--- src/rtl/decoder4_16_seq_if.sv ---
// Request/response bundle for the registered 4-to-16 decoder.
// The master (requester) drives the I_* signals and the slave (decoder) drives the O_* signals.
interface decoder4_16_seq_if;
   // A request is taken on a rising edge where O_READY and (I_VALID or I_SWEEP) are both high.
   // I_DATA is sampled only at that edge. O_READY never depends on I_VALID or I_SWEEP.
   logic [3:0]  I_DATA;
   logic        I_VALID;
   logic        I_SWEEP;
   logic        O_READY;
   logic [15:0] O_DATA;
   logic [3:0]  O_INDEX;
   logic        O_VALID;
   logic        O_DONE;

   modport master (
      output I_DATA, I_VALID, I_SWEEP,
      input  O_READY, O_DATA, O_INDEX, O_VALID, O_DONE
   );

   modport slave (
      input  I_DATA, I_VALID, I_SWEEP,
      output O_READY, O_DATA, O_INDEX, O_VALID, O_DONE
   );
endinterface

--- src/rtl/decoder4_16_seq.sv ---
// Registered 4-to-16 one-hot decoder with a programmable pulse width and valid/ready request.
// Define DECODER4_16_SWEEP_EN to build the sweep mode that walks all 16 outputs in order.
module decoder4_16_seq #(
   parameter int PULSE_CYCLES = 1
) (
   input  logic                     I_CLK,
   input  logic                     I_NRESET,
   input  logic                     I_ENABLE,
   decoder4_16_seq_if.slave         bus,
   output logic [1:0]               dbg_state
);

   typedef enum logic [1:0] {
      IDLE   = 2'd0,
      DECODE = 2'd1,
      SWEEP  = 2'd2
   } state_t;

   localparam logic [7:0] LAST = 8'(PULSE_CYCLES - 1);

   state_t     state;
   logic [7:0] cnt;
   logic       last;
   logic       accept_sweep;
   logic       accept_dec;

   assign last        = (cnt == LAST);
   assign bus.O_READY = I_ENABLE & ((state == IDLE) | ((state == DECODE) & last));
   assign dbg_state   = state;

`ifdef DECODER4_16_SWEEP_EN
   assign accept_sweep = bus.O_READY & bus.I_SWEEP;
`else
   logic unused_sweep;
   assign unused_sweep = bus.I_SWEEP;
   assign accept_sweep = 1'b0;
   assign bus.O_DONE   = 1'b0;
`endif

   // Sweep wins over a decode request arriving in the same cycle.
   assign accept_dec = bus.O_READY & bus.I_VALID & ~accept_sweep;

   always_ff @(posedge I_CLK or negedge I_NRESET) begin
      if (!I_NRESET) begin
         state       <= IDLE;
         cnt         <= 8'd0;
         bus.O_DATA  <= 16'h0000;
         bus.O_INDEX <= 4'd0;
         bus.O_VALID <= 1'b0;
`ifdef DECODER4_16_SWEEP_EN
         bus.O_DONE  <= 1'b0;
`endif
      end else if (!I_ENABLE) begin
         state       <= IDLE;
         cnt         <= 8'd0;
         bus.O_DATA  <= 16'h0000;
         bus.O_INDEX <= 4'd0;
         bus.O_VALID <= 1'b0;
`ifdef DECODER4_16_SWEEP_EN
         bus.O_DONE  <= 1'b0;
`endif
      end else if (accept_sweep) begin
         state       <= SWEEP;
         cnt         <= 8'd0;
         bus.O_DATA  <= 16'h0001;
         bus.O_INDEX <= 4'd0;
         bus.O_VALID <= 1'b1;
      end else if (accept_dec) begin
         state       <= DECODE;
         cnt         <= 8'd0;
         bus.O_DATA  <= 16'h0001 << bus.I_DATA;
         bus.O_INDEX <= bus.I_DATA;
         bus.O_VALID <= 1'b1;
      end else begin
         case (state)
            DECODE: begin
               if (last) begin
                  state       <= IDLE;
                  cnt         <= 8'd0;
                  bus.O_DATA  <= 16'h0000;
                  bus.O_INDEX <= 4'd0;
                  bus.O_VALID <= 1'b0;
               end else begin
                  cnt <= cnt + 8'd1;
               end
            end
`ifdef DECODER4_16_SWEEP_EN
            // O_DONE is registered, so it is set on the edge entering the final cycle of index 15.
            SWEEP: begin
               if (last) begin
                  cnt <= 8'd0;
                  if (bus.O_INDEX == 4'd15) begin
                     state       <= IDLE;
                     bus.O_DATA  <= 16'h0000;
                     bus.O_INDEX <= 4'd0;
                     bus.O_VALID <= 1'b0;
                     bus.O_DONE  <= 1'b0;
                  end else begin
                     bus.O_DATA  <= bus.O_DATA << 1;
                     bus.O_INDEX <= bus.O_INDEX + 4'd1;
                     bus.O_DONE  <= (LAST == 8'd0) && (bus.O_INDEX == 4'd14);
                  end
               end else begin
                  cnt        <= cnt + 8'd1;
                  bus.O_DONE <= (bus.O_INDEX == 4'd15) && ((cnt + 8'd1) == LAST);
               end
            end
`endif
            default: begin
               state       <= IDLE;
               cnt         <= 8'd0;
               bus.O_DATA  <= 16'h0000;
               bus.O_INDEX <= 4'd0;
               bus.O_VALID <= 1'b0;
            end
         endcase
      end
   end

endmodule

--- src/flat_wrapper.sv ---
// flat-port wrapper written by rule: the top's interface ports become plain ports
module decoder4_16_seq_flat 
#(
   parameter int PULSE_CYCLES = 1
)
  (I_CLK, I_NRESET, I_ENABLE, dbg_state, bus_I_DATA, bus_I_VALID, bus_I_SWEEP, bus_O_READY, bus_O_DATA, bus_O_INDEX, bus_O_VALID, bus_O_DONE);
  decoder4_16_seq_if bus_i ();
  input  logic I_CLK;
  input  logic I_NRESET;
  input  logic I_ENABLE;
  output logic [1:0] dbg_state;
  input wire logic [$bits(bus_i.I_DATA)-1:0] bus_I_DATA;
  input wire logic [$bits(bus_i.I_VALID)-1:0] bus_I_VALID;
  input wire logic [$bits(bus_i.I_SWEEP)-1:0] bus_I_SWEEP;
  output wire logic [$bits(bus_i.O_READY)-1:0] bus_O_READY;
  output wire logic [$bits(bus_i.O_DATA)-1:0] bus_O_DATA;
  output wire logic [$bits(bus_i.O_INDEX)-1:0] bus_O_INDEX;
  output wire logic [$bits(bus_i.O_VALID)-1:0] bus_O_VALID;
  output wire logic [$bits(bus_i.O_DONE)-1:0] bus_O_DONE;
  assign bus_i.I_DATA = bus_I_DATA;
  assign bus_i.I_VALID = bus_I_VALID;
  assign bus_i.I_SWEEP = bus_I_SWEEP;
  assign bus_O_READY = bus_i.O_READY;
  assign bus_O_DATA = bus_i.O_DATA;
  assign bus_O_INDEX = bus_i.O_INDEX;
  assign bus_O_VALID = bus_i.O_VALID;
  assign bus_O_DONE = bus_i.O_DONE;
  decoder4_16_seq #(.PULSE_CYCLES(PULSE_CYCLES)) u_core (.I_CLK(I_CLK), .I_NRESET(I_NRESET), .I_ENABLE(I_ENABLE), .bus(bus_i), .dbg_state(dbg_state));
endmodule
--- config.mk ---
export PLATFORM = ihp-sg13g2
export DESIGN_NAME = decoder4_16_seq_flat
export DESIGN_NICKNAME = d
export VERILOG_FILES = /design/src/rtl/decoder4_16_seq_if.sv /design/src/rtl/decoder4_16_seq.sv /design/src/flat_wrapper.sv
export SDC_FILE = /design/constraint.sdc
export NUM_CORES = 1
export LEC_CHECK = 0
export BUFFER_PORTS_ARGS = -buffer_cell sg13g2_buf_2
export CELL_PAD_IN_SITES_DETAIL_PLACEMENT = 1
export CELL_PAD_IN_SITES_GLOBAL_PLACEMENT = 1
export CORE_MARGIN = 25
export CORE_UTILIZATION = 40
export DETAILED_ROUTE_END_ITERATION = 10
export PLACE_DENSITY_LB_ADDON = 0.3
export RECOVER_POWER = 25
export SLEW_MARGIN = 5
export SYNTH_ARGS = -nofsm -noshare
export SYNTH_HDL_FRONTEND = slang
export SYNTH_SLANG_ARGS = --single-unit
export TNS_END_PERCENT = 5
--- constraint.sdc ---
create_clock -name I_CLK -period 1.5 [get_ports I_CLK]
set_input_delay 0.075 -clock I_CLK [delete_from_list [all_inputs] [get_ports I_CLK]]
set_output_delay 0.075 -clock I_CLK [all_outputs]
set_load 0.05 [all_outputs]
Word-level counts from Yosys, hierarchy flattened
Cells that the tools add are included.
{ "classes": {"shifts": 1, "n_reduce_logical": 2, "addsub": 1, "eq_ne": 2, "bitwise": 4, "mux": 20} }
{ "op_table": {"columns": ["cell", "n"], "rows": [
  ["16-bit 2-to-1 mux", 4],
  ["8-bit 2-to-1 mux", 4],
  ["4-bit 2-to-1 mux", 4],
  ["1-bit by 4-bit left shift with 16-bit output (first input constant)", 1],
  ["8-bit by 1-bit adder with 8-bit output (second input constant)", 1],
  ["8-bit zero test", 1],
  ["2-bit 2-to-1 mux", 4],
  ["1-bit 2-to-1 mux", 4],
  ["4-bit by 3-bit inequality test with 1-bit output (second input constant)", 1],
  ["1-bit bitwise AND", 3],
  ["2-bit by 1-bit == test with 1-bit output (second input constant)", 1],
  ["2-bit zero test", 1],
  ["1-bit OR", 1]
]} }
{ "totals": {"wordCells": 35, "ff_bits": 31, "inputBits": 9, "out_inout_bits": 25} }

Longest topological paths before layout
Gate-level depths: netlist of the first run.
{ "depth": {"ltp_word": 7, "ltp_mapped": 5, "ltp_nobuf": 4} }

Least setup slack after synthesis of the first run
Ideal clock, no wire load.
{ "synth_path": {"path_type": "register -> register", "startpoint": "register u_core.bus.O_VALID (netlist name)", "endpoint": "register u_core.bus.O_DATA[2] (netlist name)", "required_ns": 1.366, "setup_slack_ns": 0.458, "setup_time_ns": 0.134, "period_less_slack_ns": 1.042, "path_stages_with_launch": 6, "t_arrival_ns": 0.908, "n_path_buf": 1, "path_cell_list": "dfrbpq_1 -> nand2_2 -> a21oi_1 -> buf_1 -> nand2_1 -> o21ai_1"} }

Worst setup path in the final report of the first run
{ "layout_path": {"startpoint": "register u_core.cnt[0]", "endpoint": "register u_core.bus.O_DATA[6] (netlist name)"} }
{ "layout_via": {"elab_chain_len": 7, "elab_cells_between_ends": 8, "classes_between": "eq/ne: 1; mux: 2; bitwise: 4; reduce/logical: 1"} }
{ "layout_rtl": {"columns": ["element", "line_no", "rtl"], "rows": [
  ["from (decl)", "decoder4_16_seq.sv:22", "logic [7:0] cnt;"],
  ["from (signal assigned)", "decoder4_16_seq.sv:84", "cnt <= cnt + 8'd1;"],
  ["8-bit zero test (*)", "decoder4_16_seq.sv:27", "assign last = (cnt == LAST);"],
  ["1-bit bitwise AND", "decoder4_16_seq.sv:28", "assign bus.O_READY = I_ENABLE & ((state == IDLE) | ((state == DECODE) & last));"],
  ["1-bit OR", "decoder4_16_seq.sv:28", null],
  ["1-bit bitwise AND", "decoder4_16_seq.sv:28", null],
  ["1-bit bitwise AND", "decoder4_16_seq.sv:41", "assign accept_dec = bus.O_READY & bus.I_VALID & ~accept_sweep;"],
  ["16-bit 2-to-1 mux", "decoder4_16_seq.sv:68", "end else if (accept_dec) begin"],
  ["16-bit 2-to-1 mux", "decoder4_16_seq.sv:53", "end else if (!I_ENABLE) begin"]
]} }
Every way passes the cells marked *; elsewhere a longest branch is shown, timed or not.
A chain may end at the register's enable or synchronous reset.

==> reports/results.ini, run 1 <==
[hold_path]
hold_path_class=input pin to flip-flop
hp-start=bus_I_DATA[2]
whs_endpoint=u_core.bus.O_INDEX[2]
worst_hold_path.num_cells=3

[yosys]
ys_seq_area_frac=0.639
synthMuxAreaShare=0
synth_simple_gate_area_frac=0.191
synth_comb_area_leader=simple AND/OR/NAND/NOR gates
synth-xor-area-share=0.0457
syn_area_um2=2220
synthCells=118
yosysUniqueCellTypes=19
synth_area_per_cell_um2=18.8
synth_compound_area_frac=0.0922
yosys_warnings=1
ys_seq_elements=29

[clock_network]
path_clk_slew_ns=0.04
ctsHoldBuffers=0
cts_made_buffers=9
clk_latency_ns=0.21
postCtsSetupRepairBufs=0
ctsResizeCount=0
clkSinkCount=29
root_buffer=buf_4
h-tree-depth=3
cts_tree=built
clockBufferDepth=2

[routing]
drt_first_iter_violations=38
wl_metal3_um=2150
drt_pass1_iterations=4
wl_metal4_um=15
vias=953
ant_nets=0
post_drt_wl_per_cell_um=28.1
drc=0
drt-total-wl_um=4590
wl_metal2_um=2420
viasPerCell=5.85

[critical_path]
r2r_slack_ns=0.37
r2r.worst_path.cells=4
arrival_ns=1.21
r2r-start=u_core.cnt[0]
r2r-end=u_core.bus.O_DATA[6]
crit_fanout=6
worstSetupPathType=flip-flop to flip-flop
critPathLaunchType=flip-flop
critPathCaptureType=flip-flop
worstPathRequired_ns=1.57

[layout]
seq_area_um2=1420
diodes=0
n_fill_cell=370
synthToLayoutAreaGrowth_pct=19.8
nets=171
fin_util=0.501
multiInputGateArea_um2=731
drive_gt1_frac=0.258

[power]
finalPower_mw=1.55
peakVddDrop_v=0.00200
power_density_nw_per_um2=581
power.leakage_nw=162

[placed_design]
io_buffers=30
gp_congestion=0.499
dp_hpwl_um=3560

[timing]
hold_violations=0
slew_headroom=0.896
setup-tns-final_ns=0
slew_viol_final=0
period_needed_ns=1.13
holdWs_ns=0.0869
finalSetupViolations=0
skew_ns=0.00477
period_share=0.756
fanout_violations=0
fmax_mhz=882
rsz0062_at_grt=no
worstMarginPinSlew_ns=0.260

[floorplan]
core_area_um2=5310
initial_utilization=0.419
tap_cells=0
rows=19
die_w_um=125
top_level_ports=34
die_h_um=125
die_area_um2=15500

[run_status]
status=finished clean

[global_route]
grt_max_degree=9
first_global_vias=1034
antenna_found_initial=0
grt_overflow=0
grt_pass1_wl_um=7060
grt_usage=0.0431

[run]
max_cap_violations=0

cells in the final DEF, fill, tap and decap left out:
cell       n
dfrbpq_1  29
a21o_2     1
nand3_1    2
and4_1     1
nor2_1     7
a21oi_1    1
nand2b_1   1
nor2b_1    1
buf_1      8
buf_4      9
and2_1     2
nand2_2    1
xnor2_1    2
buf_2     29
nand2_1   27
inv_1      8
nand4_1    5
nor4_2     2
xor2_1     5
tielo      2
o21ai_1   20
where the power goes:
| group | switching [mW] | internal, mW |
|---|---|---|
| Clock | 0.188 | 0.225 |
| Sequential | 0.00358 | 1.06 |
| Combinational | 0.0571 | 0.0172 |
| Total | 0.249 | 1.30 |
logic make-up after synthesis:
| family | count (synthesis) |
|---|---|
| AO/OA/AOI/OAI | 22 |
| other | 1 |
| XOR/XNOR | 7 |
| AND/OR/NAND/NOR | 49 |
| buffers and inverters | 10 |
| flip-flops | 29 |
registers in the layout, summed over array words and instances (netlist names):
signal / cells
u_core.bus.O_INDEX: 4
u_core.cnt: 8
u_core.bus.O_VALID: 1
u_core.bus.O_DATA: 16
stage by stage:
step / instance area [µm²] / setup WS [ns] / cells
detailed placement: 2520 / 0.365 / 151
floorplan: 2230 / 0.458 / 119
finish: 2660 / 0.366 / 163
global route: 2660 / 0.236 / 163
CTS: 2660 / 0.345 / 163
global placement: 2520 / 0.402 / 151
cell type report:
type                            instances  area share
Clock inverter                          3     0.00613
Inverter                                5      0.0102
Sequential cell                        29       0.534
Timing Repair Buffer                   37       0.121
Multi-Input combinational cell         78       0.275
Tie cell                                2     0.00545
Clock buffer                            9      0.0491
worst max-delay path, stage by stage (launching register included):
cell      delay, ns
dfrbpq_1       0.23
nor4_2         0.17
a21o_2         0.18
nand4_1        0.26
o21ai_1        0.14
Yosys cell counts (all sizes together):
| cell | count | area (µm²) |
|---|---|---|
| nor2 | 7 | 50.8 |
| tielo | 1 | 7.26 |
| buf | 5 | 36.3 |
| xnor2 | 2 | 29.0 |
| xor2 | 5 | 72.6 |
| o21ai | 20 | 181 |
| nand4 | 5 | 54.4 |
| a21o | 1 | 14.5 |
| nor4 | 2 | 43.5 |
| nor2b | 1 | 9.07 |
| dfrbpq | 29 | 1420 |
| nand2 | 28 | 207 |
| a21oi | 1 | 9.07 |
| and4 | 1 | 14.5 |
| nand3 | 2 | 18.1 |
| inv | 5 | 27.2 |
| nand2b | 1 | 9.07 |
| and2 | 2 | 18.1 |
worst max path at each step:
stage,from,to,slack [ns],depth (start not counted)
finish,u_core.cnt[0],u_core.bus.O_DATA[6],0.37,4
detailed placement,u_core.cnt[4],u_core.bus.O_DATA[6],0.37,4
global placement,u_core.cnt[4],u_core.bus.O_DATA[5],0.40,4
floorplan,u_core.bus.O_VALID,u_core.bus.O_DATA[2],0.46,5
CTS,u_core.cnt[4],u_core.bus.O_DATA[6],0.35,4
global route,u_core.cnt[4],u_core.bus.O_DATA[6],0.24,4
per-layer routing:
| layer | share of wire | vias up | global-route usage |
|---|---|---|---|
| Metal5 | 0 | - | 0 |
| Metal4 | 0.0033 | 0 | 0 |
| Metal3 | 0.47 | 4 | 0.0720 |
| Metal2 | 0.53 | 448 | 0.104 |
| Metal1 | - | 501 | - |
(Power assumes the default switching activity.)
==> inputs of run 2 (changes only) <==
--- a/config.mk
+++ b/config.mk
@@ -5,11 +5,12 @@
 export SDC_FILE = /design/constraint.sdc
 export NUM_CORES = 1
 export LEC_CHECK = 0
+export ABC_AREA = 1
 export BUFFER_PORTS_ARGS = -buffer_cell sg13g2_buf_2
 export CELL_PAD_IN_SITES_DETAIL_PLACEMENT = 1
 export CELL_PAD_IN_SITES_GLOBAL_PLACEMENT = 1
 export CORE_MARGIN = 25
-export CORE_UTILIZATION = 40
+export CORE_UTILIZATION = 37
 export DETAILED_ROUTE_END_ITERATION = 10
 export PLACE_DENSITY_LB_ADDON = 0.3
 export RECOVER_POWER = 25
==> constraint.sdc (replaced) <==
create_clock -name I_CLK -period 1 [get_ports I_CLK]
set_input_delay 0.05 -clock I_CLK [delete_from_list [all_inputs] [get_ports I_CLK]]
set_output_delay 0.05 -clock I_CLK [all_outputs]
set_load 0.05 [all_outputs]
==> reports/results.ini, run 2 <==
[layout]
synthToLayoutAreaGrowth_pct=28.3
diodes=0  ; unchanged
largest_reg_flops=16  ; unchanged
final_cell_mix=nand2_1, buf_2, dfrbpq_1
fin_util=0.508  ; +0.00712
largest_register=u_core.bus.O_DATA
nets=220  ; +29%
top_regs=u_core.bus.O_DATA: 16 flops, u_core.cnt: 8 flops, u_core.bus.O_INDEX: 4 flops
drive_gt1_frac=0.292  ; +0.0348
layout_commonest_cell=nand2_1

[critical_path]
endpoint=u_core.bus.O_INDEX[3]
startpoint=u_core.cnt[7]
r2r-start=u_core.cnt[7]
path_cells=nor2_2, nand2_2, nor2_2, nor2b_2, nor3_2, buf_1, inv_2, o21ai_1
cp_num_buf_inv=2  ; +2
r2r-end=u_core.bus.O_INDEX[3]
r2r.worst_path.cells=8  ; +4
critPathLaunchType=flip-flop
cp_num_cells=8  ; +4
arrival_ns=1.10  ; -0.11 ns
cp_slowest_stage_delay_ns=0.19  ; -0.07 ns
worstSetupPathType=flip-flop to flip-flop
critPathCaptureType=flip-flop
cpMostUsedCell=nor2_2
crit_fanout=5  ; -1
worstPathRequired_ns=1.08  ; -0.49 ns
cpMaxStageDelayCell=dfrbpq_2
r2r_slack_ns=-0.02  ; -0.39 ns
critical_path.top_delay_family=simple AND/OR/NAND/NOR gates

[timing]
period_share=1.02  ; +0.266
fmax_mhz=978  ; +11%
layout_setup_ws_ns=-0.0220  ; -0.388 ns
slew_headroom=0.909  ; +0.0129
slew_viol_final=0  ; unchanged
period_needed_ns=1.02  ; -0.112 ns
worstMarginPinSlew_ns=0.228  ; -0.0323 ns
holdWs_ns=0.0543  ; -0.0325 ns
hold_violations=0  ; unchanged
rsz0062_at_grt=yes
fanout_violations=0  ; unchanged
finalSetupViolations=7  ; +7
skew_ns=0.00580  ; +0.00103 ns

[power]
peakVddDrop_v=0.00813  ; +310%
share_seq_of_total_power=0.678  ; -0.007
power.share.clock=0.265  ; -0.002
intPower_mw=1.96  ; +51%
sw_frac_of_total=0.164  ; +0.00277
comb_power_share=0.057  ; +0.009
power_density_nw_per_um2=769  ; +32%
power.leakage_nw=178  ; +10%
finalPower_mw=2.34  ; +52%
switching_power_uw=383  ; +54%

[clock_network]
cts_tree=built
clk_latency_ns=0.22  ; about the same
path_clk_slew_ns=0.04  ; about the same
clkSinkCount=29  ; unchanged
root_buffer=buf_4
h-tree-depth=3  ; unchanged
cts_made_buffers=9  ; unchanged
clockBufferDepth=2  ; unchanged

[floorplan]
die_h_um=130  ; +4.5%
die_w_um=130  ; +4.5%
tap_cells=0  ; unchanged
rows=20  ; +1
core_area_um2=5990  ; +13%
initial_utilization=0.396  ; -0.0223
top_level_ports=34  ; unchanged
die_area_um2=16900  ; +9.1%

[yosys]
yosys.area.top_type_share=0.599  ; -0.0406
ys_seq_elements=29  ; unchanged
yosys.area.top_type=dfrbpq_1
yosysUniqueCellTypes=15  ; -4
synth_area_per_cell_um2=15.9  ; -15%
synthTopCellsByArea=dfrbpq_1, nand2_1, nand3_1, nor3_1, nor2_1
ys_seq_area_frac=0.599  ; -0.0406
syn_area_um2=2370  ; +6.8%
synthCells=149  ; +26%
yosys_warnings=1  ; unchanged
ys_top_cells_by_count=nand2_1, dfrbpq_1, nand3_1
synth-main-ff-cell=dfrbpq_1
yosysMostFrequentCell=nand2_1

[run_status]
status=finished with violations
violations=setup timing

[routing]
wl_metal4_um=27  ; +80%
vias=1162  ; +22%
wl_metal2_um=2910  ; +20%
wl_metal3_um=2340  ; +8.9%
post_drt_wl_per_cell_um=24.9  ; -11%
drt_first_iter_violations=64  ; +68%
drt_pass1_iterations=4  ; unchanged
viasPerCell=5.48  ; -6.3%
ant_nets=0  ; unchanged
drc=0  ; unchanged
drt-total-wl_um=5280  ; +15%
topRoutingLayerUsed=Metal4

[global_route]
grt_overflow=0  ; unchanged
grt_usage=0.0453  ; +0.00221
antenna_found_initial=0  ; unchanged
grt_max_degree=9  ; unchanged
grt_pass1_wl_um=8500  ; +20%
first_global_vias=1299  ; +26%

[placed_design]
dp_hpwl_um=4140  ; +16%
io_buffers=30  ; unchanged
gp_congestion=0.519  ; +3.9%

[hold_path]
worst_hold_path.num_cells=4  ; +1
hold_path_class=input pin to flip-flop

[run]
max_cap_violations=0  ; unchanged

==> run 2: cell type report <==
type	instances	area, µm²
Clock buffer	9	131
Clock inverter	3	16.3
Fill cell	434	2940
Inverter	13	72.6
Multi-Input combinational cell	99	849
Sequential cell	29	1430
Tie cell	2	14.5
Timing Repair Buffer	57	533
==> run 2: through the flow <==
| step | TNS [ns] | area [µm²] | cells | setup slack (ns) |
|---|---|---|---|---|
| floorplan | 0 | 2380 | 150 | 0.0254 |
| global placement | 0 | 2810 | 196 | 0.0123 |
| detailed placement | -0.374 | 2810 | 196 | -0.0449 |
| CTS | -0.237 | 3010 | 211 | -0.0319 |
| global route | -1.75 | 3040 | 212 | -0.108 |
| finish | -0.0905 | 3040 | 212 | -0.0220 |
==> run 2: per-layer routing <==
layer,vias to the layer above,track usage
Metal1,617,-
Metal4,0,0
Metal2,537,0.114
Metal5,-,0
Metal3,8,0.0721
==> run 2: worst min-delay path by stage <==
stage	start	endpoint	slack [ns]
2_1_floorplan	I_NRESET	u_core.bus.O_DATA[0]	0.15
3_3_place_gp	bus_I_DATA[3]	u_core.bus.O_DATA[6]	0.27
3_5_place_dp	bus_I_DATA[3]	u_core.bus.O_DATA[6]	0.28
4_1_cts	bus_I_DATA[3]	u_core.bus.O_DATA[6]	0.05
5_1_grt	bus_I_DATA[3]	u_core.bus.O_DATA[6]	0.05
6_report	bus_I_DATA[3]	u_core.bus.O_DATA[6]	0.05
==> run 2: power by group through the flow <==
stage / Sequential [mW] / Clock [mW] / Combinational (mW)
floorplan: 1.63 / 0 / 0.0500
global placement: 1.60 / 0 / 0.126
detailed placement: 1.61 / 0 / 0.130
CTS: 1.59 / 0.638 / 0.134
global route: 1.59 / 0.686 / 0.147
finish: 1.59 / 0.621 / 0.133
==> run 2: logic make-up after synthesis <==
group	count (synthesis)	synth area share
flops	29	0.599
simple gates	95	0.324
buf+inv	20	0.0589
other cells	1	0.00306
compound gates	4	0.0153
==> run 2: what timing repair did <==
item                       CTS  global route
setup buffers                3             2
gates resized for setup      9            10
hold buffers                 0             0
pin swaps                    4             5
setup endpoints to repair   20            24
==> run 2: tightest hold or removal path, delay by kind of cell <==
kind | cells | cell delay (ns)
buffers and inverters | 2 | 0.10
AND/OR/NAND/NOR | 2 | 0.09
